Note: the PDK is modified. The flow below ran on ASAP7 with modified .lib files, in which the cells' delays, pin capacitances and power were randomly rescaled. The results are therefore not those of the original ASAP7. The other PDK files (.lef, .gds, wire RC) are unchanged.

**config.mk**
```make
export PLATFORM = asap7
export DESIGN_NAME = ram_port_arbiter
export DESIGN_NICKNAME = d
export VERILOG_FILES = /design/src/rtl/ram_port_arbiter.sv
export SDC_FILE = /design/constraint.sdc
export NUM_CORES = 1
export LEC_CHECK = 0
export ABC_CLOCK_PERIOD_IN_PS = 210
export BC_NLDM_LIB_FILES = /design/modified/asap7sc7p5t_AO_RVT_FF_nldm_211120.lib /design/modified/asap7sc7p5t_INVBUF_RVT_FF_nldm_220122.lib /design/modified/asap7sc7p5t_OA_RVT_FF_nldm_211120.lib /design/modified/asap7sc7p5t_SIMPLE_RVT_FF_nldm_211120.lib /design/modified/asap7sc7p5t_SEQ_RVT_FF_nldm_220123.lib
export CAP_MARGIN = 20
export CORE_MARGIN = 1
export CORE_UTILIZATION = 50
export CORNER = BC
export CTS_BUF_LIST = BUFx16f_ASAP7_75t_R
export CTS_CLUSTER_DIAMETER = 40
export DETAILED_ROUTE_END_ITERATION = 10
export DONT_BUFFER_PORTS = 1
export PLACE_DENSITY = 0.7
export SETUP_SLACK_MARGIN = 50.0
export SLEW_MARGIN = 10
export SYNTH_ARGS = -nofsm -noshare
export SYNTH_HDL_FRONTEND = slang
export SYNTH_SLANG_ARGS = --single-unit
```
**constraint.sdc**
```tcl
# times in ps, capacitances in fF
create_clock -name clk -period 210 [get_ports clk]
set_clock_uncertainty 20 [all_clocks]
set_input_delay 0 -clock clk [delete_from_list [all_inputs] [get_ports clk]]
set_output_delay 0 -clock clk [all_outputs]
set_load 5 [all_outputs]
```
**src/rtl/ram_port_arbiter.sv**
```systemverilog
// Two-port round-robin arbiter and access sequencer for the 512 x 32 main-memory RAM.
// Port 0 is instruction fetch, port 1 is load/store; one access is in flight at a time.
module ram_port_arbiter #(
    parameter int AW            = 9,
    parameter int DW            = 32,
    parameter int ACCESS_CYCLES = 1
) (
    input  logic          clk,
    input  logic          clr,

    input  logic          p0_req,
    input  logic          p0_we,
    input  logic [AW-1:0] p0_addr,
    input  logic [DW-1:0] p0_wdata,
    output logic          p0_ack,
    output logic [DW-1:0] p0_rdata,

    input  logic          p1_req,
    input  logic          p1_we,
    input  logic [AW-1:0] p1_addr,
    input  logic [DW-1:0] p1_wdata,
    output logic          p1_ack,
    output logic [DW-1:0] p1_rdata,

    output logic          mem_read,
    output logic          mem_write,
    output logic [AW-1:0] mem_addr,
    output logic [DW-1:0] mem_d,
    input  logic [DW-1:0] mem_q,

    output logic          busy,
    output logic          grant
);

    // A zero-cycle access cannot exist, so it runs as one; the counter tops out at 15.
    localparam int CW         = 4;
    localparam int EFF_CYCLES = (ACCESS_CYCLES < 1)  ? 1 :
                                (ACCESS_CYCLES > 15) ? 15 : ACCESS_CYCLES;
    localparam logic [CW-1:0] CNT_LOAD = CW'(EFF_CYCLES - 1);

    typedef enum logic [1:0] {
        IDLE,
        ACCESS,
        RESP
    } state_t;

    typedef struct packed {
        logic          we;
        logic [AW-1:0] addr;
        logic [DW-1:0] wdata;
    } req_t;

    state_t        state;
    logic [CW-1:0] cnt;
    logic          any_req;
    logic          win;
    req_t          sel;

    assign any_req = p0_req | p1_req;

    // On a tie the port that did not win last time goes next.
    always_comb begin
        // NOTE: every output of a combinational block gets a default first, so no path can infer a latch.
        win = 1'b0;
        if (p0_req && p1_req) begin
            win = ~grant;
        end else if (p1_req) begin
            win = 1'b1;
        end
        sel = win ? {p1_we, p1_addr, p1_wdata} : {p0_we, p0_addr, p0_wdata};
    end

    always_ff @(posedge clk or negedge clr) begin
        if (!clr) begin
            state     <= IDLE;
            cnt       <= '0;
            grant     <= 1'b1;
            busy      <= 1'b0;
            mem_read  <= 1'b0;
            mem_write <= 1'b0;
            mem_addr  <= '0;
            mem_d     <= '0;
            p0_ack    <= 1'b0;
            p1_ack    <= 1'b0;
            // NOTE: the read-data holding registers are plain flops, not RAM, so they take the reset value too.
            p0_rdata  <= '0;
            p1_rdata  <= '0;
        end else begin
            // NOTE: state is updated with non-blocking assignments so every flop sees pre-edge values.
            p0_ack <= 1'b0;
            p1_ack <= 1'b0;
            case (state)
                IDLE: begin
                    if (any_req) begin
                        grant     <= win;
                        mem_addr  <= sel.addr;
                        mem_d     <= sel.wdata;
                        mem_write <= sel.we;
                        mem_read  <= ~sel.we;
                        cnt       <= CNT_LOAD;
                        busy      <= 1'b1;
                        state     <= ACCESS;
                    end
                end
                ACCESS: begin
                    if (cnt == '0) begin
                        if (mem_read) begin
                            if (grant) begin
                                p1_rdata <= mem_q;
                            end else begin
                                p0_rdata <= mem_q;
                            end
                        end
                        mem_read  <= 1'b0;
                        mem_write <= 1'b0;
                        state     <= RESP;
                    end else begin
                        cnt <= cnt - 1'b1;
                    end
                end
                RESP: begin
                    // Requests are not re-evaluated here; the ack lands as the FSM returns to IDLE.
                    p0_ack <= ~grant;
                    p1_ack <= grant;
                    busy   <= 1'b0;
                    state  <= IDLE;
                end
                default: begin
                    state <= IDLE;
                end
            endcase
        end
    end

    strobes_exclusive: assert property (@(posedge clk) disable iff (!clr) !(mem_read && mem_write));
    acks_exclusive:    assert property (@(posedge clk) disable iff (!clr) !(p0_ack && p1_ack));

endmodule

```
**asap7_excerpts/config.mk**
```make
# Excerpt of asap7/config.mk
# A value set with ?= is a default, which the design's own settings replace.
export DONT_USE_CELLS          = *x1p*_ASAP7* *xp*_ASAP7*
export DONT_USE_CELLS          += SDF* ICG*
export IO_PLACER_H             ?= M4
export IO_PLACER_V             ?= M5
export MIN_ROUTING_LAYER       ?= M2
export MIN_CLK_ROUTING_LAYER   ?= M4
export MAX_ROUTING_LAYER       ?= M7
```
**asap7_excerpts/tech.lef**
```lef
# Excerpt of asap7/lef/asap7_tech_1x_201209.lef
LAYER M1
  TYPE ROUTING ;
  DIRECTION VERTICAL ;
  PITCH 0.036 ;
  WIDTH 0.018 ;
END M1
LAYER M2
  TYPE ROUTING ;
  DIRECTION HORIZONTAL ;
  WIDTH 0.018 ;
  PITCH 0.045 0.036 ;
END M2
LAYER M3
  TYPE ROUTING ;
  DIRECTION VERTICAL ;
  PITCH 0.036 ;
  WIDTH 0.018 ;
END M3
LAYER M4
  TYPE ROUTING ;
  DIRECTION HORIZONTAL ;
  PITCH 0.048 ;
  WIDTH 0.024 ;
END M4
LAYER M5
  TYPE ROUTING ;
  DIRECTION VERTICAL ;
  PITCH 0.048 ;
  WIDTH 0.024 ;
END M5
LAYER M6
  TYPE ROUTING ;
  DIRECTION HORIZONTAL ;
  PITCH 0.064 ;
  WIDTH 0.032 ;
END M6
LAYER M7
  TYPE ROUTING ;
  DIRECTION VERTICAL ;
  PITCH 0.064 ;
  WIDTH 0.032 ;
  TYPE ROUTING ;
  DIRECTION VERTICAL ;
END M7
# Excerpt of asap7/lef/asap7sc7p5t_28_R_1x_220121a.lef
SITE asap7sc7p5t
  CLASS CORE ;
  SIZE 0.054 BY 0.270 ;
END asap7sc7p5t
```
**asap7_excerpts/setRC.tcl**
```tcl
# Excerpt of asap7/setRC.tcl
# Resistance in kohm and capacitance in fF, per um of wire. Final timing uses extracted values instead.
set_layer_rc -layer M2 -resistance 4.62311E-02 -capacitance 1.84542E-01
set_layer_rc -layer M3 -resistance 3.63251E-02 -capacitance 1.53955E-01
set_layer_rc -layer M4 -resistance 2.03083E-02 -capacitance 1.89434E-01
set_layer_rc -layer M5 -resistance 1.93005E-02 -capacitance 1.71593E-01
set_layer_rc -layer M6 -resistance 1.18619E-02 -capacitance 1.76146E-01
set_layer_rc -layer M7 -resistance 1.25311E-02 -capacitance 1.47030E-01
set_wire_rc -signal -resistance 3.23151E-02 -capacitance 1.73323E-01
set_wire_rc -clock -resistance 5.13971E-02 -capacitance 1.44549E-01
```
**asap7_excerpts/modified/cells.lib**
```liberty
/* Modified .lib (not the original ASAP7 values) */
/* An excerpt, not the whole library; the values are the modified ones that the flow read. It holds,
   for a selection of cell families, the type with the most instances after synthesis. It also
   covers part of the worst setup path after layout. Some of that path's arcs have their delay
   table, with only the index points near the path's slews and loads. Of an arc's conditions, only
   those that set its delay on the path are kept. Further tables are examples, with their first few
   index points only. Units and nominal conditions, the same in each file, are given once. Other
   cells, attributes and tables are omitted. */
/* /design/modified/asap7sc7p5t_AO_RVT_FF_nldm_211120.lib (modified) */
library (asap7sc7p5t_AO_RVT_FF_nldm_211120) {
  delay_model : table_lookup;
  capacitive_load_unit (1,ff);
  leakage_power_unit : "1pW";
  time_unit : "1ps";
  voltage_unit : "1V";
  nom_voltage : 0.77;
  lu_table_template (delay_template_7x7_x1) {
    variable_1 : input_net_transition;
    variable_2 : total_output_net_capacitance;
  }
  power_lut_template (power_template_7x7_x1) {
    variable_1 : input_transition_time;
    variable_2 : total_output_net_capacitance;
  }
  cell (AO21x1_ASAP7_75t_R) {
    area : 0.08748;
    leakage_power () {
      value : 168.951;
    }
    pin (Y) {
      direction : output;
      function : "(A1 * A2) + (B)";
      timing () {
        related_pin : "B";
        timing_sense : positive_unate;
        timing_type : combinational;
        when : "(!A1 * A2)";
        cell_rise (delay_template_7x7_x1) {
          index_1 ("10, 20, 40");
          index_2 ("0.72, 1.44");
          values ( \
            "7.2174, 8.50242", \
            "8.51151, 9.82314", \
            "10.2449, 11.5622" \
          );
        }
      }
      internal_power () {
        related_pin : "B";
        when : "(!A1 * !A2)";
        rise_power (power_template_7x7_x1) {
          index_1 ("5, 10");
          index_2 ("0.72, 1.44");
          values ( \
            "0.124563, 0.130423", \
            "0.118582, 0.123404" \
          );
        }
      }
    }
    pin (A1) {
      direction : input;
      capacitance : 0.638608;
    }
    pin (A2) {
      direction : input;
      capacitance : 0.653198;
    }
    pin (B) {
      direction : input;
      capacitance : 0.653497;
    }
  }
}
/* /design/modified/asap7sc7p5t_INVBUF_RVT_FF_nldm_220122.lib (modified) */
library (asap7sc7p5t_INVBUF_RVT_FF_nldm_211120) {
  lu_table_template (delay_template_7x7_x1) {
    variable_1 : input_net_transition;
    variable_2 : total_output_net_capacitance;
  }
  cell (BUFx2_ASAP7_75t_R) {
    area : 0.0729;
    leakage_power () {
      value : 115.682;
    }
    pin (Y) {
      direction : output;
      function : "A";
    }
    pin (A) {
      direction : input;
      capacitance : 0.542419;
    }
  }
  cell (BUFx6f_ASAP7_75t_R) {
    area : 0.1458;
    pin (Y) {
      direction : output;
      function : "A";
      timing () {
        related_pin : "A";
        timing_sense : positive_unate;
        timing_type : combinational;
        cell_rise (delay_template_7x7_x1) {
          index_1 ("5, 10, 20");
          index_2 ("5.76, 11.52, 23.04");
          values ( \
            "9.65873, 11.8619, 15.9082", \
            "10.834, 13.018, 17.0627", \
            "12.7501, 14.9435, 19.0128" \
          );
        }
      }
    }
    pin (A) {
      direction : input;
      capacitance : 1.25317;
    }
  }
  cell (INVx1_ASAP7_75t_R) {
    area : 0.04374;
    leakage_power () {
      value : 59.6876;
    }
    pin (Y) {
      direction : output;
      function : "!A";
      timing () {
        related_pin : "A";
        timing_sense : negative_unate;
        timing_type : combinational;
        cell_rise (delay_template_7x7_x1) {
          index_1 ("5, 10");
          index_2 ("0.72, 1.44, 2.88");
          values ( \
            "4.58177, 6.32393, 9.73535", \
            "5.88563, 7.80744, 11.2035" \
          );
        }
      }
    }
    pin (A) {
      direction : input;
      capacitance : 0.731576;
    }
  }
}
/* /design/modified/asap7sc7p5t_OA_RVT_FF_nldm_211120.lib (modified) */
library (asap7sc7p5t_OA_RVT_FF_nldm_211120) {
  lu_table_template (delay_template_7x7_x1) {
    variable_1 : input_net_transition;
    variable_2 : total_output_net_capacitance;
  }
  power_lut_template (power_template_7x7_x1) {
    variable_1 : input_transition_time;
    variable_2 : total_output_net_capacitance;
  }
  cell (OA21x2_ASAP7_75t_R) {
    area : 0.10206;
    leakage_power () {
      value : 323.213;
    }
    pin (Y) {
      direction : output;
      function : "(A1 * B) + (A2 * B)";
      timing () {
        related_pin : "A1";
        timing_sense : positive_unate;
        timing_type : combinational;
        cell_rise (delay_template_7x7_x1) {
          index_1 ("5, 10, 20");
          index_2 ("1.44, 2.88, 5.76");
          values ( \
            "8.83686, 10.2666, 12.7158", \
            "9.66258, 11.0927, 13.5399", \
            "11.2457, 12.6611, 15.1033" \
          );
        }
      }
      internal_power () {
        related_pin : "B";
        when : "(!A1 * A2)";
        rise_power (power_template_7x7_x1) {
          index_1 ("5, 10, 20");
          index_2 ("1.44, 2.88, 5.76");
          values ( \
            "0.196779, 0.205885, 0.216033", \
            "0.191432, 0.199934, 0.210621", \
            "0.187122, 0.193206, 0.196953" \
          );
        }
      }
    }
    pin (A1) {
      direction : input;
      capacitance : 0.77913;
    }
    pin (A2) {
      direction : input;
      capacitance : 0.817097;
    }
    pin (B) {
      direction : input;
      capacitance : 0.801764;
    }
  }
}
/* /design/modified/asap7sc7p5t_SIMPLE_RVT_FF_nldm_211120.lib (modified) */
library (asap7sc7p5t_SIMPLE_RVT_FF_nldm_250407) {
  lu_table_template (delay_template_7x7) {
    variable_1 : input_net_transition;
    variable_2 : total_output_net_capacitance;
  }
  cell (AND3x1_ASAP7_75t_R) {
    area : 0.08748;
    cell_leakage_power : 103.817;
    leakage_power () {
      value : 103.817;
    }
    pin (Y) {
      direction : output;
      function : "(A * B * C)";
      timing () {
        related_pin : "C";
        timing_sense : positive_unate;
        timing_type : combinational;
        cell_rise (delay_template_7x7) {
          index_1 ("10, 20, 40");
          index_2 ("0.72, 1.44, 2.88");
          values ( \
            "16.5577, 18.976, 23.1188", \
            "17.6724, 20.0988, 24.2527", \
            "19.2786, 21.7728, 25.9973" \
          );
        }
      }
    }
    pin (A) {
      direction : input;
      capacitance : 0.783986;
    }
    pin (B) {
      direction : input;
      capacitance : 0.734936;
    }
    pin (C) {
      direction : input;
      capacitance : 0.7745;
    }
  }
  cell (AND5x2_ASAP7_75t_R) {
    area : 0.2916;
    pin (Y) {
      direction : output;
      function : "(A * B * C * D * E)";
      timing () {
        related_pin : "C";
        timing_sense : positive_unate;
        timing_type : combinational;
        cell_rise (delay_template_7x7) {
          index_1 ("5, 10, 20");
          index_2 ("5.76, 11.52");
          values ( \
            "32.067, 40.5286", \
            "32.985, 41.4185", \
            "34.5534, 42.9913" \
          );
        }
      }
    }
    pin (A) {
      direction : input;
      capacitance : 1.30396;
    }
    pin (B) {
      direction : input;
      capacitance : 1.24632;
    }
    pin (C) {
      direction : input;
      capacitance : 1.28447;
    }
    pin (D) {
      direction : input;
      capacitance : 1.24451;
    }
    pin (E) {
      direction : input;
      capacitance : 1.23044;
    }
  }
  cell (NAND2x1_ASAP7_75t_R) {
    area : 0.08748;
    cell_leakage_power : 95.6599;
    leakage_power () {
      value : 95.6599;
    }
    pin (Y) {
      direction : output;
      function : "(!A) + (!B)";
      timing () {
        related_pin : "A";
        timing_sense : negative_unate;
        timing_type : combinational;
        cell_rise (delay_template_7x7) {
          index_1 ("5, 10, 20");
          index_2 ("0.72, 1.44, 2.88");
          values ( \
            "5.04071, 6.34218, 8.87204", \
            "6.10609, 7.41533, 9.96242", \
            "7.9913, 9.54908, 12.1966" \
          );
        }
      }
    }
    pin (A) {
      direction : input;
      capacitance : 1.1653;
    }
    pin (B) {
      direction : input;
      capacitance : 1.16699;
    }
  }
  cell (NOR2x1_ASAP7_75t_R) {
    area : 0.08748;
    cell_leakage_power : 77.5252;
    leakage_power () {
      value : 77.5252;
    }
    pin (Y) {
      direction : output;
      function : "(!A * !B)";
      timing () {
        related_pin : "A";
        timing_sense : negative_unate;
        timing_type : combinational;
        cell_rise (delay_template_7x7) {
          index_1 ("5, 10, 20");
          index_2 ("0.72, 1.44, 2.88");
          values ( \
            "5.14832, 6.5817, 9.3852", \
            "6.07307, 7.5522, 10.3697", \
            "7.26445, 9.02797, 12.1587" \
          );
        }
      }
    }
    pin (A) {
      direction : input;
      capacitance : 1.44896;
    }
    pin (B) {
      direction : input;
      capacitance : 1.46857;
    }
  }
  cell (OR2x2_ASAP7_75t_R) {
    area : 0.08748;
    cell_leakage_power : 164.47;
    leakage_power () {
      value : 164.47;
    }
    pin (Y) {
      direction : output;
      function : "(A) + (B)";
      timing () {
        related_pin : "A";
        timing_sense : positive_unate;
        timing_type : combinational;
        cell_rise (delay_template_7x7) {
          index_1 ("5, 10, 20");
          index_2 ("1.44, 2.88, 5.76");
          values ( \
            "8.57022, 9.9834, 12.4747", \
            "9.50664, 10.9162, 13.412", \
            "11.2715, 12.681, 15.1703" \
          );
        }
      }
    }
    pin (A) {
      direction : input;
      capacitance : 0.643013;
    }
    pin (B) {
      direction : input;
      capacitance : 0.640687;
    }
  }
  cell (TIEHIx1_ASAP7_75t_R) {
    area : 0.04374;
    cell_leakage_power : 1.92861;
    leakage_power () {
      value : 1.92861;
    }
    pin (H) {
      direction : output;
      function : "1";
    }
  }
}
/* /design/modified/asap7sc7p5t_SEQ_RVT_FF_nldm_220123.lib (modified) */
library (asap7sc7p5t_SEQ_RVT_FF_nldm_220123) {
  lu_table_template (delay_template_7x7) {
    variable_1 : input_net_transition;
    variable_2 : total_output_net_capacitance;
  }
  power_lut_template (passive_power_template_7x1) {
    variable_1 : input_transition_time;
  }
  cell (DFFASRHQNx1_ASAP7_75t_R) {
    area : 0.37908;
    leakage_power () {
      value : 356.555;
    }
    pin (QN) {
      direction : output;
      function : "IQN";
      timing () {
        related_pin : "CLK";
        timing_sense : non_unate;
        timing_type : rising_edge;
        cell_rise (delay_template_7x7) {
          index_1 ("5, 10");
          index_2 ("1.44, 2.88");
          values ( \
            "26.3093, 30.0985", \
            "27.3007, 31.0917" \
          );
        }
      }
    }
    pin (CLK) {
      direction : input;
      capacitance : 0.56353;
      internal_power () {
        when : "(!D * !RESETN * !SETN * !QN)";
        rise_power (passive_power_template_7x1) {
          index_1 ("5, 10");
          values ( \
            "0.2676, 0.263728" \
          );
        }
      }
    }
    pin (D) {
      direction : input;
      capacitance : 0.69824;
    }
    pin (RESETN) {
      direction : input;
      capacitance : 0.899258;
    }
    pin (SETN) {
      direction : input;
      capacitance : 1.3042;
    }
    ff (IQN,IQNN) {
      clear : "!SETN";
      clocked_on : "CLK";
      next_state : "!D";
      preset : "!RESETN";
    }
  }
}
```
The following results are with the modified .lib, not the original.
-- Cells and area after synthesis, for the excerpt's cell types
- instances and area (cell ; count ; area (µm²)):
    INVx1 ; 118 ; 5.161
    DFFASRHQNx1 ; 117 ; 44.352
    OA21x2 ; 77 ; 7.859
    AO21x1 ; 75 ; 6.561
    OR2x2 ; 41 ; 3.587
    BUFx2 ; 40 ; 2.916
    AND3x1 ; 35 ; 3.062
    BUFx6f ; 8 ; 1.166
    NAND2x1 ; 5 ; 0.437
    NOR2x1 ; 2 ; 0.175
    AND5x2 ; 1 ; 0.292
    TIEHIx1 ; 1 ; 0.044
    other types (13) ; 99 ; 10.541
    total ; 619 ; 86.153

-- Cell delays on the worst setup path of the routed design
Loads are pin plus wire capacitance. Wire resistance can move a delay away from a plain table lookup.
- kind: register to register
- clock arrival at the launching flip-flop: 33.1 ps
- arcs (cell ; timing arc ; edges ; wire delay to the input (ps) ; input transition (ps) ; load (fF) ; arc delay (ps)):
    DFFASRHQNx1 ; CLK -> QN ; rise -> rise ; 0.0 ; 5.8 ; 2.49 ; 29.1
    AND3x4 ; A -> Y ; rise -> rise ; 0.3 ; 16.5 ; 3.07 ; 20.6
    AND5x2 ; C -> Y ; rise -> rise ; 0.2 ; 9.9 ; 2.75 ; 28.5
    BUFx6f ; A -> Y ; rise -> rise ; 0.2 ; 14.7 ; 6.08 ; 11.5
    BUFx6f ; A -> Y ; rise -> rise ; 0.8 ; 7.9 ; 12.23 ; 10.8
    AND3x1 ; C -> Y ; rise -> rise ; 4.0 ; 17.8 ; 0.85 ; 17.8
    AO21x1 ; B -> Y ; rise -> rise ; 0.1 ; 10.1 ; 0.74 ; 7.2
- arrival: 164.3 ps
- required time: 211.7 ps
- path slack: 47.4 ps

The following results are with the modified .lib, not the original.
==> flow_metrics.py <==
metrics = {
    "power": {
        "ir_drop_uv": 13600,
        "p_leak_nw": 112,
        "p_per_area_nw_per_um2": 41300,
    },
    "synth": {
        "syn-instance-count": 619,
        "synth_area_leaders": "DFFASRHQNx1, OA21x2, AO21x1",
        "yosysTopAreaCellShare": 0.515,
        "yosysSeqAreaShare": 0.515,
        "synth_seq_cells": 117,
        "synth_top_cell_by_area": "DFFASRHQNx1",
        "ys_async_sr_fraction": 1.00,
        "ys_warn_count": 1,
        "yosysUniqueCellTypes": 25,
        "synth_area_sq_um": 86.2,
        "avgSynthCellArea_sq_um": 0.139,
        "synth-main-ff-cell": "DFFASRHQNx1",
    },
    "clock_network": {
        "cts.sinks": 117,
        "cts_made_buffers": 17,
        "clk_pin_slew_ps": 7,
        "insertion_delay_ps": 33,
        "htree_levels": 4,
        "cts_tree": "built",
        "cts_root_buf": "BUFx16f",
        "clockBufferDepth": 2,
    },
    "grt": {
        "grt_pass1_vias": 6415,
        "grt_max_degree": 118,
        "track_usage": 0.110,
        "overflow": 0,
        "grt_first_pass_wirelength_um": 3220,
    },
    "timing": {
        "clock.fmax_mhz": 6150,
        "maxSlewHeadroom": 0.218,
        "fin_crit_ps": 163,
        "whs_ps": -24.0,
        "maxSlewViolCount": 0,
        "post-route-period-util": 0.774,
        "tns_ps": 0,
        "worstMarginPinSlew_ps": 250,
        "setup_viol": 0,
        "finalHoldViolations": 41,
        "rsz0062_at_grt": "true",
    },
    "finish": {
        "areaGrowthSynthToFinish_pct": 46.3,
        "n_antenna_cell": 0,
        "nNetsFinal": 1216,
        "drive_above_1_share": 0.537,
        "final_area_sq_um": 126,
        "n_fill_cell": 677,
    },
    "place": {
        "placed_cell_area_sq_um": 90.8,
        "io_buffer_count": 0,
        "gp_congestion": 0.575,
        "dp_hpwl_um": 1350,
    },
    "floorplan": {
        "io-pin-count": 231,
        "rows": 48,
        "fp.dieW_um": 15.1,
        "start_util": 0.509,
        "dieHeight_um": 15.1,
        "coreArea_sq_um": 169,
        "die-area_sq_um": 229,
    },
    "setup_path": {
        "worstPathCellList": "AND3x4 -> AND5x2 -> BUFx6f -> BUFx6f -> AND3x1 -> AO21x1",
        "slowest_delay_ps": 29,
        "critical_path.top_delay_family": "simple AND/OR/NAND/NOR gates",
        "crit_type": "reg -> reg",
        "crit_buf_inv": 2,
        "critPathSlowestCell": "DFFASRHQNx1",
        "crit_arrival_ps": 164,
        "crit_required_ps": 212,
        "setup.worst_path.end_class": "flop",
        "startpoint_type": "flop",
        "critPathMaxFanout": 12,
        "crit_top_cell": "BUFx6f",
    },
    "routing": {
        "drc": 0,
        "wl_m4_um": 437,
        "first_pass_iters": 4,
        "drtAntennaViolNets": 0,
        "via_per_inst": 6.80,
        "top_layer": "M5",
        "dr_wl_m3_um": 1290,
        "via_count": 8191,
        "wl_m2_um": 687,
        "drt_iter0_drc": 224,
        "wl_per_cell_um": 2.14,
        "drt_wl_total_um": 2580,
    },
    "worst_hold_path": {
        "min_path_type": "in -> reg",
    },
    "run": {
        "max_cap_violations": 0,
    },
    "run_status": {
        "violations": "hold timing",
        "status": "finished, violations left",
    },
}
==> final timing paths <==
| kind | to | depth (start not counted) | startpoint | slack, ps |
|---|---|---|---|---|
| hold / removal | mem_addr[4]$_DFFE_PN0P_ | 4 | p1_addr[4] | -24 |
| hold reg to reg | cnt[3]$_DFFE_PN0P_ | 1 | cnt[3]$_DFFE_PN0P_ | 11 |
| setup / recovery | p0_rdata[2]$_DFFE_PN0P_ | 6 | cnt[2]$_DFFE_PN0P_ | 47 |
| min in group asynchronous | p0_rdata[7]$_DFFE_PN0P_ | 6 | clr | 2 |
| max in group asynchronous | mem_d[3]$_DFFE_PN0P_ | 6 | clr | 85 |
| setup reg to reg | p0_rdata[2]$_DFFE_PN0P_ | 6 | cnt[2]$_DFFE_PN0P_ | 47 |
==> synth_stat cells (2+ instances only) <==
cell         instances
INVx1              118
DFFASRHQNx1        117
OA21x2              77
AO21x1              75
OA211x2             43
OR2x2               41
BUFx2               40
AND3x1              35
OR3x1               34
BUFx6f               8
NAND2x1              5
OAI21x1              5
BUFx3                3
OR4x1                3
AND2x2               2
AND4x2               2
AO21x2               2
NOR2x1               2
==> worst reg2reg max path, delay by kind of cell (launching register included) <==
family | cells | stage delay, ps
AO/OA/AOI/OAI | 1 | 7
buffers and inverters | 2 | 23
AND/OR/NAND/NOR | 3 | 71
flip-flops | 1 | 29
==> sequential cells by signal, summed over array words and instances (netlist names) <==
register and cells:
mem_d 32, p0_rdata 32, p1_rdata 32, mem_addr 9
cnt 4, state 2, busy 1, grant 1
mem_read 1, mem_write 1, p0_ack 1, p1_ack 1
==> routing by layer <==
layer | vias up | GRT usage
M1 | 2873 | -
M2 | 4189 | 0.225
M7 | - | 0
M3 | 970 | 0.219
M4 | 159 | 0.0546
M5 | 0 | 0.0436
M6 | 0 | 0
==> through the flow <==
stage	hold slack (ps)	setup slack, ps	utilization	power (mW)	instances
5_1_grt	-24.2	46.2	0.744	5.33	1205
6_report	-24.0	47.4	0.744	5.20	1205
3_5_place_dp	-21.6	23.3	0.536	3.67	790
2_1_floorplan	-36.8	50.3	-	3.56	735
4_1_cts	-37.8	50.0	0.651	5.02	995
3_3_place_gp	-21.6	26.7	0.536	3.64	790
==> layout by cell type, fill, tap and decap left out <==
cell type / n
AO21x1: 75
INVx2: 9
OA211x2: 43
BUFx8: 2
BUFx3: 10
AND4x2: 2
OR5x1: 1
AOI211x1: 1
AND2x6: 1
DFFASRHQNx1: 117
AND2x4: 1
AND5x2: 1
INVx1: 119
BUFx6f: 9
INVx5: 1
OA22x2: 1
OR2x2: 41
BUFx4f: 2
AND3x4: 1
AND2x2: 2
OR4x1: 3
BUFx16f: 17
AO21x2: 2
BUFx2: 368
NAND2x1: 4
OA21x2: 77
INVx3: 4
NOR2x1: 2
AND3x1: 35
NAND2x2: 1
OR3x1: 34
OAI21x1: 6
TIEHIx1: 117
==> what timing repair did <==
item / in CTS / in global routing
setup buffers: 4 / 6
endpoints found under the hold margin: 230 / 107
pin swaps: 2 / 2
gates cloned: 2 / 1
setup endpoints to repair: 71 / 60
hold buffers: 167 / 203
==> cell families (layout without fill, tap and decap cells) <==
kind of cell	Yosys count	after routing	share of synthesized area
AND/OR/NAND/NOR	128	129	0.136
flip-flops	117	117	0.515
buffers and inverters	169	541	0.110
other	1	117	0.000508
AO/OA/AOI/OAI	204	205	0.238
==> report_power, final <==
group	internal, mW	switching, mW
logic	0.934	1.76
registers	1.16	0.150
clock network	0.769	0.429
==> area by class of cell <==
class                           count  area [sq um]  share of cell area
Tie cell                          117          5.12              0.0406
Tap cell                           96          2.80              0.0222
Timing Repair Buffer              391          29.6               0.235
Clock inverter                     15         0.948             0.00752
Multi-Input combinational cell    334          32.6               0.259
Inverter                          118          5.18              0.0411
Sequential cell                   117          44.4               0.352
Clock buffer                       17          5.45              0.0433
No activity file was read; power rests on OpenSTA's default activity.
